File: src/rtl/cdc_fifo_write_arbiter.sv
// Round-robin arbiter that shares the CDC FIFO write port among NUM_REQ requesters.
// Runs in the FIFO write-clock domain, with bounded bursts and a full-stall counter.
module cdc_fifo_write_arbiter #(
  parameter int NUM_REQ    = 4,
  parameter int DATA_WIDTH = 4,
  parameter int BURST_MAX  = 4
) (
  input  logic                            clk,
  input  logic                            reset,
  input  logic [NUM_REQ-1:0]              req_valid,
  input  logic [NUM_REQ*DATA_WIDTH-1:0]   req_data,
  output logic [NUM_REQ-1:0]              req_ready,
  input  logic                            full,
  output logic [DATA_WIDTH-1:0]           write_data,
  output logic                            write_increment,
  output logic                            busy,
  output logic [$clog2(NUM_REQ)-1:0]      grant_id,
  output logic [7:0]                      stall_count
);

  localparam int GW = $clog2(NUM_REQ);
  localparam int CW = $clog2(BURST_MAX + 1);

  localparam logic [0:0] ST_IDLE = 1'b0;
  localparam logic [0:0] ST_BUSY = 1'b1;

  logic [0:0]    state;
  logic [GW-1:0] grant;
  logic [CW-1:0] burst_cnt;
  logic [GW-1:0] next_grant;
  logic [GW-1:0] idx;
  logic          found;
  logic          accept;

  // Round-robin search starting just after the last grant.
  always_comb begin
    next_grant = grant;
    found      = 1'b0;
    idx        = grant;
    for (int k = 1; k <= NUM_REQ; k++) begin
      idx        = GW'((int'(grant) + k) % NUM_REQ);
      next_grant = (!found && req_valid[idx]) ? idx : next_grant;
      found      = found | req_valid[idx];
    end
  end

  // The write strobe follows full and reset in the same cycle: no registering.
  always_comb begin
    accept          = (state == ST_BUSY) & req_valid[grant] & ~full & ~reset;
    write_increment = accept;
    req_ready       = accept ? ({{(NUM_REQ-1){1'b0}}, 1'b1} << grant)
                             : {NUM_REQ{1'b0}};
    write_data      = (state == ST_BUSY) ? req_data[int'(grant)*DATA_WIDTH +: DATA_WIDTH]
                                         : {DATA_WIDTH{1'b0}};
  end

  // Arbitration state, burst counting and saturating stall counter.
  always_ff @(posedge clk) begin
    if (reset) begin
      state       <= ST_IDLE;
      grant       <= GW'(NUM_REQ - 1);
      burst_cnt   <= {CW{1'b0}};
      stall_count <= 8'd0;
    end else begin
      case (state)
        ST_IDLE: begin
          if (found) begin
            grant     <= next_grant;
            burst_cnt <= {CW{1'b0}};
            state     <= ST_BUSY;
          end else begin
            state     <= ST_IDLE;
          end
        end
        ST_BUSY: begin
          if (!req_valid[grant]) begin
            state <= ST_IDLE;
          end else if (full) begin
            if (stall_count != 8'hFF) begin
              stall_count <= stall_count + 8'd1;
            end else begin
              stall_count <= stall_count;
            end
          end else begin
            burst_cnt <= burst_cnt + CW'(1);
            if (burst_cnt == CW'(BURST_MAX - 1)) begin
              state <= ST_IDLE;
            end else begin
              state <= ST_BUSY;
            end
          end
        end
        default: state <= ST_IDLE;
      endcase
    end
  end

  assign busy     = (state == ST_BUSY);
  assign grant_id = grant;

endmodule

File: config.mk
export PLATFORM = asap7
export DESIGN_NAME = cdc_fifo_write_arbiter
export DESIGN_NICKNAME = d
export VERILOG_FILES = /design/src/rtl/cdc_fifo_write_arbiter.sv
export SDC_FILE = /design/constraint.sdc
export NUM_CORES = 1
export LEC_CHECK = 0
export BUFFER_PORTS_ARGS = -buffer_cell BUFx4_ASAP7_75t_R
export CORE_ASPECT_RATIO = 2
export CORE_MARGIN = 1
export CORE_UTILIZATION = 46
export CORNER = TC
export CTS_CLUSTER_DIAMETER = 20
export DETAILED_ROUTE_END_ITERATION = 10
export PLACE_DENSITY = 0.75
export SYNTH_ARGS = -nofsm -noshare
export SYNTH_HDL_FRONTEND = slang
export SYNTH_SLANG_ARGS = --single-unit
export TNS_END_PERCENT = 20
File: constraint.sdc
# times in ps, capacitances in fF
create_clock -name clk -period 290 [get_ports clk]
set_clock_uncertainty 15 [all_clocks]
set_input_delay 14.5 -clock clk [delete_from_list [all_inputs] [get_ports clk]]
set_output_delay 14.5 -clock clk [all_outputs]
set_load 2 [all_outputs]
### Word level (Yosys, flattened, before mapping)

Cells that the tools add are included.

* register bits: 14
* input port bits: 23

* add/subtract/negate cells: 6
* magnitude comparators: 5
* equality and inequality tests: 5
* shifts and indexed selects: 2
* multiplexer cells: 25
* bitwise logic cells: 9
* reductions and logical operators: 10

Operators with widths (count)
* $shiftx 16x5->4: 1
* $lt 2x3->1 const B: 5
* $bmux 1 s2: 5
* $mux 1: 9
* $mux 3: 3
* $add 8x1->8 const B: 1
* $mux 2: 4
* $mux 4: 2
* $ne 8x8->1 const B: 1
* $pmux 3 s2: 1
* $reduce_and 3->1: 2
* $add 2x1->2 const B: 2
* $add 2x2->2 const B: 2
* $ne 2x2->1 const B: 2
* $reduce_and 4->1: 1
* $reduce_bool 4->1: 1
* $shl 1x2->4 const A: 1
* $add 3x1->3 const B: 1
* $and 1x1->1: 3
* $eq 3x2->1 const B: 1
* $logic_and 1x1->1: 3
* $logic_not 1->1: 3
* $not 1->1: 3
* $or 1x1->1: 3
* 2 further kinds: 2

### Longest topological paths before layout

Gate-level depths: netlist of the first run.

* depth after elaboration: 9
* depth in mapped cells: 7

### Worst setup path after synthesis of the first run

OpenSTA, ideal clock, no wires.

* path kind: register to register
* start point: register grant[1], in the netlist grant_id[1]
* end point: register stall_count[7]
* arrival time: 260.6 ps
* data required time: 253.6 ps
* setup slack: -7.0 ps
* cell stages (with the launch flop): 7
* buffers on the path: 1
* period minus slack after synthesis: 297.0 ps
* cell sequence: DFFHQNx1 > BUFx6f > OA211x2 > OR4x1 > OR3x1 > OR3x1 > OAI21x1

* longest elaborated chain between the ends: 3

RTL lines
* start, declared: RTL line 28 `logic [GW-1:0] grant;`
* start signal, assigned: RTL line 61 `grant <= GW'(NUM_REQ - 1);`
* start signal, assigned: RTL line 68 `grant <= next_grant;`
* $bmux 1 s2: RTL line 76 `if (!req_valid[grant]) begin`
* $mux 1 (implied by the code): RTL line 76
* $reduce_and 4->1 (no source line)
* end signal, assigned: RTL line 80 `stall_count <= stall_count + 8'd1;`
* end signal, assigned: RTL line 82 `stall_count <= stall_count;`
* end, declared: RTL line 18 `output logic [7:0] stall_count`

Every way passes these cells. The select of a mux whose other input is x is not followed.
A chain may end at the register's enable or synchronous reset.

### Worst setup path in the final report of the first run

* start point: register grant[1], in the netlist grant_id[1]
* end point: output req_ready[0]

* longest elaborated chain between the ends: 6

RTL lines
* $bmux 1 s2: RTL line 49 `accept = (state == ST_BUSY) & req_valid[grant] & ~full & ~reset;`
* $mux 1 (implied by the code): RTL line 49
* $and 1x1->1 (3 in series): RTL line 49
* $mux 4 (*): RTL line 51 `req_ready = accept ? ({{(NUM_REQ-1){1'b0}}, 1'b1} << grant)`
* end, declared: RTL line 12 `output logic [NUM_REQ-1:0] req_ready,`

Mark *: on every way between the ends. The rest lies on a longest branch, timed or not. The select of a mux whose other input is x is not followed.

==> results.yml, run 1 <==
global_route:
  grt-ovfl-total: 0
  grt_pass1_wl_um: 642
  grt_pass1_vias: 1646
  grtUsagem3: 0.185
  grtUsageTotal: 0.0775
  top_usage_layer: "M3"
  use_m2: 0.112
  grt_max_degree: 14
  m4_usage: 0.0354
min_path:
  hp-class: "primary input to flop"
  min_from: "reset"
placed_design:
  dp_hpwl_um: 338
  placed_cells: 261
  dp_slack_ps: -9.22
  routabilityCongestion: 0.564
  portBuffers: 42
run:
  max-cap-violations: 0
setup_path:
  cp-start-kind: "flop"
  cp_data_arrival_time_ps: 287
  startpoint: "grant_id[1]"
  r2r-start: "grant_id[1]"
  critPathKind: "flop to output port"
  required_ps: 261
  setup.worst_path.end_class: "output port"
  path_max_fanout: 7
yosys:
  ys.flop_type: "DFFHQNx1"
  synth-seq-cells: 14
  yosysMostFrequentCell: "AO21x1"
  synth_cell_type_count: 25
  synth_commonest_cells: "20 x AO21x1, 18 x INVx1, 14 x DFFHQNx1"
  syn_inst: 150
  ys_top_cells_by_area: "DFFHQNx1 25%, AO21x1 11%, OA211x2 7.8%, AND2x2 7.0%, OR3x1 5.3%"
  seq_area_frac_synth: 0.250
  postSynth.asyncResetShare: 0
  netlist_area_um2: 16.4
  syn_nets: 173
  synth_warnings: 1
  synth_area_per_cell_um2: 0.109
  yosysTopAreaCell: "DFFHQNx1"
  yosysTopAreaCellShare: 0.250
floorplan:
  coreArea_um2: 33.7
  chipWidth_um: 6.22
  die_h_um: 10.4
  start_util: 0.486
  ios: 43
  die-area_um2: 64.8
  rows: 30
pwr:
  leakagePower_nw: 25.0
  total_power_w: 0.000316
  irDropWorstVdd_mv: 3.95
  p_per_area_nw_per_um2: 13000
finish:
  final_nets: 236
  diodes: 0
  area_delta_synth_final_pct: 49.1
  drive_gt1_frac: 0.540
  final_cells: 271
timing:
  fin_setup_tns_ps: -213
  tightest_slew_ps: 59.2
  rsz0062_at_grt: "true"
  maxSlewViolCount: 0
  worst_slack_ps: -26.9
  hold_viol: 0
  period_share: 1.09
  setup_viol: 11
  fin_crit_ps: 317
  fmax_mhz: 3160
  slew_headroom: 0.815
routing:
  dr_wl_m4_um: 31
  route.m3.wl_um: 225
  wl_per_cell_um: 1.43
  vias: 1544
  wl_m2_um: 109
  routed_via_density: 5.70
  drc_errors: 0
  wirelength_um: 388
  dr.pass1.iters: 3
  ant_nets: 0
  drt_iter0_drc: 47
clocking:
  ctsHtreeMaxLevel: 1
  cts_tree: "done"
  cts_buffer_depth: 2
  insertion_delay_ps: 42
  clkTransAtPathRegs_ps: 25
  cts_buffers: 3
  clock_sinks: 14
  cts-root-buf: "BUFx2"
outcome:
  status: "finished with violations"
  violations: "setup timing"
report_power, final:
group	switching [W]	internal [W]	total, W
Sequential	0.00000824	0.0000678	0.0000761
Clock	0.0000174	0.0000107	0.0000281
Combinational	0.0000860	0.000126	0.000212
Total	0.000112	0.000205	0.000316
sequential cells by signal (all words and copies together) (netlist names):
name,cells
stall_count,8
grant_id,2
burst_cnt,3
busy,1
what timing repair did:
| item | in CTS | in global routing |
|---|---|---|
| gates resized for setup | 8 | 6 |
| hold buffers | 2 | 0 |
| hold endpoints to repair | 4 | 0 |
| cloned | 0 | 0 |
| pin swaps | 8 | 6 |
| endpoints found under the setup margin | 11 | 14 |
| setup buffers | 3 | 2 |
through the flow:
stage	hold WS (ps)	util	instance area [µm²]
after CTS	8.25	0.715	24.1
after floorplan	20.2	-	16.4
after detailed placement	25.9	0.690	23.2
after global routing	7.68	0.724	24.4
final	8.54	0.724	24.4
after global placement	25.3	0.690	23.2
cells by family after synthesis:
kind of cell              count (synthesis)  synth area share
AOI/OAI and AO/OA                        43             0.269
and+or+nand+nor                          61             0.345
DFF                                      14             0.250
xor gates and xnor gates                  4            0.0410
buffers and inverters                    28            0.0954
metal layers:
layer / up-vias / share of wire
M1: 640 / -
M2: 811 / 0.28
M3: 69 / 0.58
M4: 24 / 0.080
M5: 0 / 0.054
M6: 0 / 0
M7: - / 0
final timing paths:
path | endpoint | slack, ps | cells past startpoint
worst max-delay path | req_ready[0] | -27 | 7
worst min-delay path | stall_count[7] | 9 | 4
worst max register to register | stall_count[7] | -4 | 6
worst min register to register | stall_count[7] | 40 | 1
cells in the final DEF (no fill, tap or decap), types with 2 or more instances in the layout:
| cell | count |
|---|---|
| BUFx6f | 3 |
| INVx2 | 2 |
| AOI21x1 | 3 |
| AND3x1 | 6 |
| XNOR2x1 | 2 |
| OR3x1 | 10 |
| XNOR2x2 | 2 |
| OR2x2 | 5 |
| AO21x1 | 19 |
| BUFx4 | 38 |
| OA21x2 | 6 |
| NOR2x1 | 7 |
| OR5x1 | 3 |
| NAND2x1 | 8 |
| INVx1 | 18 |
| BUFx2 | 5 |
| BUFx4f | 5 |
| OA211x2 | 11 |
| AND2x2 | 13 |
| DFFHQNx1 | 13 |
| BUFx3 | 18 |
| OR4x1 | 4 |
worst max-delay path, cell delays in order, from the launching register on:
cell      delay, ps
DFFHQNx2         74
NAND2x1          13
OA211x2          40
BUFx6f           20
NOR2x2            9
AND4x2           40
AND3x1           29
BUFx4f           20
area by class of cell:
class	count	area, µm²
multi-input cells	108	10.8
fillers	215	9.29
repair buffers	66	6.62
flip-flops and latches	14	4.10
well taps	60	1.75
inverters	20	0.904
clock buffers	3	0.219
Note: power is estimated with default switching activity, not from simulation.
==> inputs of run 2 (changes only) <==
--- a/config.mk
+++ b/config.mk
@@ -6,7 +6,7 @@
 export NUM_CORES = 1
 export LEC_CHECK = 0
 export BUFFER_PORTS_ARGS = -buffer_cell BUFx4_ASAP7_75t_R
-export CORE_ASPECT_RATIO = 2
+export CORE_ASPECT_RATIO = 0.8
 export CORE_MARGIN = 1
 export CORE_UTILIZATION = 46
 export CORNER = TC
==> run 2 against run 1 <==
Effect of this change:
- the run still ends with setup timing unresolved
- sequential share of layout area down 0.050 points
- worst hold slack got worse by 1.5 ps
- non-clock buffer count rose by 2
- combinational power is 9.4% higher
- setup slack improved by 2.9 ps
- critical path type unchanged
- largest cell class unchanged
==> results.yml, run 2 (synthesis gave the netlist of run 1 again) <==
pwr:
  p_per_area_nw_per_um2: 13700
  leakagePower_nw: 26.6
  power_frac_seq: 0.224
  pwr-share-comb: 0.692
  power.share.clock: 0.084
  p_switching_w: 0.000117
  swShare: 0.348
  irDropWorstVdd_mv: 4.32
  internal_power_w: 0.000218
finish:
  final_nets: 238
  fillers: 183
  final_common_cell: "BUFx4"
  area_delta_synth_final_pct: 49.6
  largest_reg_flops: 8
  drive_gt1_frac: 0.545
  top_register: "stall_count"
  diodes: 0
  post-route-util: 0.724
  final_cell_mix: "34 x BUFx4, 19 x AO21x1, 18 x INVx1, 18 x BUFx3, 13 x DFFHQNx1"
routing:
  drc_errors: 0
  routed_via_density: 6.20
  wirelength_um: 393
  dr_wl_m4_um: 36
  wl_per_cell_um: 1.57
  drt_iter0_drc: 31
  wl_m2_um: 157
  route.m3.wl_um: 179
  ant_nets: 0
  dr.pass1.iters: 2
  vias: 1556
timing:
  maxSlewViolCount: 0
  setup_viol: 18
  worst_slack_ps: -24.0
  fin_crit_ps: 314
  rsz0062_at_grt: "true"
  hold_viol: 0
  tightest_slew_ps: 61.4
  fin_setup_tns_ps: -242
  slew_headroom: 0.808
  fmax_mhz: 3180
  period_share: 1.08
min_path:
  hp-class: "primary input to flop"
global_route:
  grt_pass1_wl_um: 669
  grtUsageTotal: 0.0806
  grt-ovfl-total: 0
  grt_pass1_vias: 1545
  grt_max_degree: 11
floorplan:
  die-area_um2: 63.6
  ios: 43
  coreArea_um2: 33.8
  start_util: 0.484
  die_h_um: 7.33
  chipWidth_um: 8.67
  rows: 19
setup_path:
  cpMaxStageDelayCell: "DFFHQNx2"
  cp_data_arrival_time_ps: 285
  critPathKind: "flop to output port"
  path_max_fanout: 6
  cp_slowest_stage_delay_ps: 73
  cp_top_family: "simple AND/OR/NAND/NOR gates"
  cp-start-kind: "flop"
  path_cells: "NAND2x1 > OA211x2 > BUFx6f > NOR2x2 > AND4x2 > AND3x1 > BUFx4f"
  required_ps: 261
  setup.worst_path.end_class: "output port"
  crit_buf_inv: 2
clocking:
  ctsHtreeMaxLevel: 1
  cts_buffers: 3
  insertion_delay_ps: 42
  cts_tree: "done"
  clkTransAtPathRegs_ps: 24
  cts_buffer_depth: 2
  clock_sinks: 14
  cts-root-buf: "BUFx2"
placed_design:
  dp_hpwl_um: 304
  dp_slack_ps: -10.3
  portBuffers: 42
  routabilityCongestion: 0.518
outcome:
  status: "finished with violations"
  violations: "setup timing"
run:
  max-cap-violations: 0
-- run 2: cell count changes in the layout (fill, tap and decap cells not counted), sizes merged --
cell	previous run	this run
BUF	69	71
-- run 2: tightest hold or removal path: stages --
cell     delay, ps
BUFx2           13
BUFx2           16
BUFx4           26
AOI21x1          9
-- run 2: power groups by stage --
stage | combinational, W | sequential (W) | clock [W]
2_1_floorplan | 0.000129 | 0.0000773 | 0
3_3_place_gp | 0.000184 | 0.0000768 | 0
3_5_place_dp | 0.000187 | 0.0000770 | 0
4_1_cts | 0.000222 | 0.0000747 | 0.0000284
5_1_grt | 0.000241 | 0.0000757 | 0.0000306
6_report | 0.000232 | 0.0000751 | 0.0000282
-- run 2: per-layer routing --
metal / GRT usage / share of wire
M7: 0 / 0
M6: 0 / 0
M5: 0.0166 / 0.051
M4: 0.0313 / 0.092
M3: 0.161 / 0.46
M2: 0.182 / 0.40
-- run 2: path summary, 6_finish.rpt --
kind                  startpoint        endpoint  slack (ps)  cells past startpoint
setup reg to reg     grant_id[1]     grant_id[0]         -23                      8
setup / recovery     grant_id[1]    req_ready[1]         -24                      7
hold / removal             reset    burst_cnt[1]           7                      4
hold reg to reg   stall_count[7]  stall_count[7]          39                      1
-- run 2: repair_timing --
item | CTS | global route
pin swaps | 8 | 12
setup buffers | 8 | 1
endpoints found under the setup margin | 12 | 23
resized for setup | 21 | 6
cloned | 0 | 0
endpoints found under the hold margin | 4 | 0
hold buffers | 2 | 0
-- run 2: cell type report --
type                            instances  area [µm²]  area share
Inverter                               20       0.919      0.0375
Tap cell                               38        1.11      0.0453
Clock buffer                            3       0.219     0.00894
Sequential cell                        14        4.10       0.167
Timing Repair Buffer                   68        7.26       0.297
Multi-Input combinational cell        108        10.9       0.444
-- run 2: stage by stage --
step | cell area, µm² | power (W) | hold WS [ps] | instances
2_1_floorplan | 16.4 | 0.000207 | 20.2 | 150
3_3_place_gp | 22.4 | 0.000261 | 24.7 | 237
3_5_place_dp | 22.4 | 0.000264 | 24.7 | 237
4_1_cts | 24.1 | 0.000325 | 5.96 | 250
5_1_grt | 24.5 | 0.000347 | 6.09 | 251
6_report | 24.5 | 0.000335 | 7.06 | 251
==> inputs of run 3 (changes only) <==
--- a/config.mk
+++ b/config.mk
@@ -13,6 +13,7 @@
 export CTS_CLUSTER_DIAMETER = 20
 export DETAILED_ROUTE_END_ITERATION = 10
 export PLACE_DENSITY = 0.75
+export REMOVE_ABC_BUFFERS = 1
 export SYNTH_ARGS = -nofsm -noshare
 export SYNTH_HDL_FRONTEND = slang
 export SYNTH_SLANG_ARGS = --single-unit
==> constraint.sdc (replaced) <==
# times in ps, capacitances in fF
create_clock -name clk -period 290 [get_ports clk]
set_clock_uncertainty 15 [all_clocks]
set_input_delay 43.5 -clock clk [delete_from_list [all_inputs] [get_ports clk]]
set_output_delay 43.5 -clock clk [all_outputs]
set_load 2 [all_outputs]
==> run 3 against run 2 <==
Effect of this change:
- the run still ends with setup timing unresolved
- cell count shrank 2.0%
- critical path depth fell by 1
- sequential power barely moved
- worst hold slack worse by 5.8 ps
- clock power rose by 30%
- setup slack lost 25 ps
- via count grew 1.0%
- global-route usage shrank 0.65 points
- critical path type unchanged
- critical endpoint is now write_data[1]
==> results.yml, run 3 (synthesis gave the netlist of run 1 again) <==
setup_path:
  path_cells: "BUFx6f > AND2x2 > AO21x1 > OR2x2 > OA211x2 > BUFx4"
  setup.worst_path.end_class: "output port"
  cp_slowest_stage_delay_ps: 77
  cp_data_arrival_time_ps: 280
  cp_top_family: "flip-flops"
  required_ps: 232
  crit_buf_inv: 2
  reg2reg_slack_ps: -24
  cpMaxStageDelayCell: "DFFHQNx2"
  critPathKind: "flop to output port"
  cp-start-kind: "flop"
  path_max_fanout: 13
floorplan:
  die_h_um: 7.33
  chipWidth_um: 8.67
  ios: 43
  die-area_um2: 63.6
  coreArea_um2: 33.8
  start_util: 0.484
  rows: 19
routing:
  wl_m2_um: 133
  drt_iter0_drc: 14
  dr_wl_m4_um: 39
  ant_nets: 0
  top_layer_used: "M5"
  vias: 1572
  routed_via_density: 6.39
  route.m3.wl_um: 174
  wirelength_um: 371
  dr.pass1.iters: 2
  wl_per_cell_um: 1.51
  drc_errors: 0
finish:
  area_delta_synth_final_pct: 44.0
  diodes: 0
  seqCellArea_um2: 4.10
  drive_gt1_frac: 0.534
  final_nets: 232
  fillers: 192
  final_cell_mix: "37 x BUFx4, 19 x AO21x1, 18 x INVx1, 18 x BUFx3"
  final_area_um2: 23.6
  post-route-util: 0.697
  multiInputGateArea_um2: 10.8
  largest_reg_flops: 8
  final_common_cell: "BUFx4"
  top_register: "stall_count"
clocking:
  cts_buffer_depth: 2
  insertion_delay_ps: 44
  clkTransAtPathRegs_ps: 27
  cts-root-buf: "BUFx2"
  cts_tree: "done"
  ctsHtreeMaxLevel: 1
  clock_sinks: 14
  cts_hold_buffers: 0
  cts_buffers: 3
placed_design:
  dp_slack_ps: -12.4
  dp_hpwl_um: 304
  placedInstanceArea_um2: 22.4
  routabilityCongestion: 0.498
  portBuffers: 42
global_route:
  grt-ovfl-total: 0
  grt_pass1_vias: 1513
  grtUsageTotal: 0.0740
  grt_max_degree: 17
  grt_pass1_wl_um: 617
timing:
  rsz0062_at_grt: "true"
  maxSlewViolCount: 0
  tightest_slew_ps: 61.4
  setup_viol: 14
  fin_setup_tns_ps: -491
  hold_viol: 0
  worst_slack_ps: -48.9
  slew_headroom: 0.808
  fin_crit_ps: 339
  fmax_mhz: 2950
  period_share: 1.17
  holdWs_ps: 1.30
outcome:
  status: "finished with violations"
  violations: "setup timing"
pwr:
  irDropWorstVdd_mv: 3.94
  leakagePower_nw: 24.8
  p_per_area_nw_per_um2: 13100
run:
  max-cap-violations: 0
min_path:
  hp-class: "primary input to flop"
## run 3: cell types whose count changed in the layout (fill, tap and decap cells not counted), sizes merged
cell and change:
BUF -5
## run 3: repair_timing
item                                    in CTS  in global routing
setup buffers                                3                  2
pin swaps                                   14                  5
endpoints found under the setup margin      17                 20
cloned                                       0                  0
resized for setup                           12                  4
## run 3: final cells by class
type | instances | area share
Timing Repair Buffer | 62 | 0.267
Multi-Input combinational cell | 108 | 0.459
Clock buffer | 4 | 0.0142
Inverter | 20 | 0.0396
Sequential cell | 14 | 0.174
Tap cell | 38 | 0.0470
## run 3: through the flow
| step | instances | power [W] |
|---|---|---|
| 2_1_floorplan | 142 | 0.000196 |
| 3_3_place_gp | 237 | 0.000257 |
| 3_5_place_dp | 237 | 0.000258 |
| 4_1_cts | 244 | 0.000302 |
| 5_1_grt | 246 | 0.000318 |
| 6_report | 246 | 0.000308 |
## run 3: final timing paths
path,start,to,cells after the start
max,grant_id[1],write_data[1],6
min,reset,burst_cnt[1],2
max reg2reg,grant_id[1],stall_count[7],7
min reg2reg,stall_count[7],stall_count[7],1
## run 3: metal layers
layer | track usage | vias up
M7 | 0 | -
M6 | 0 | 0
M5 | 0.0238 | 0
M4 | 0.0326 | 39
M3 | 0.148 | 104
M2 | 0.156 | 799
M1 | - | 630
## run 3: worst reg2reg max path, delay by kind of cell, from the launching register on
| family | cells | stage delay [ps] |
|---|---|---|
| flip-flops | 1 | 73 |
| buffers and inverters | 1 | 22 |
| AND/OR/NAND/NOR | 4 | 144 |
| AO/OA/AOI/OAI | 2 | 50 |
## run 3: power by group
| part | leakage [nW] | internal (W) | switching, W | total, W |
|---|---|---|---|---|
| combinational | 21.3 | 0.000114 | 0.0000822 | 0.000196 |
| sequential | 3.14 | 0.0000678 | 0.00000761 | 0.0000754 |
| clock | 0.341 | 0.0000169 | 0.0000197 | 0.0000366 |
| total | 24.8 | 0.000199 | 0.000109 | 0.000308 |
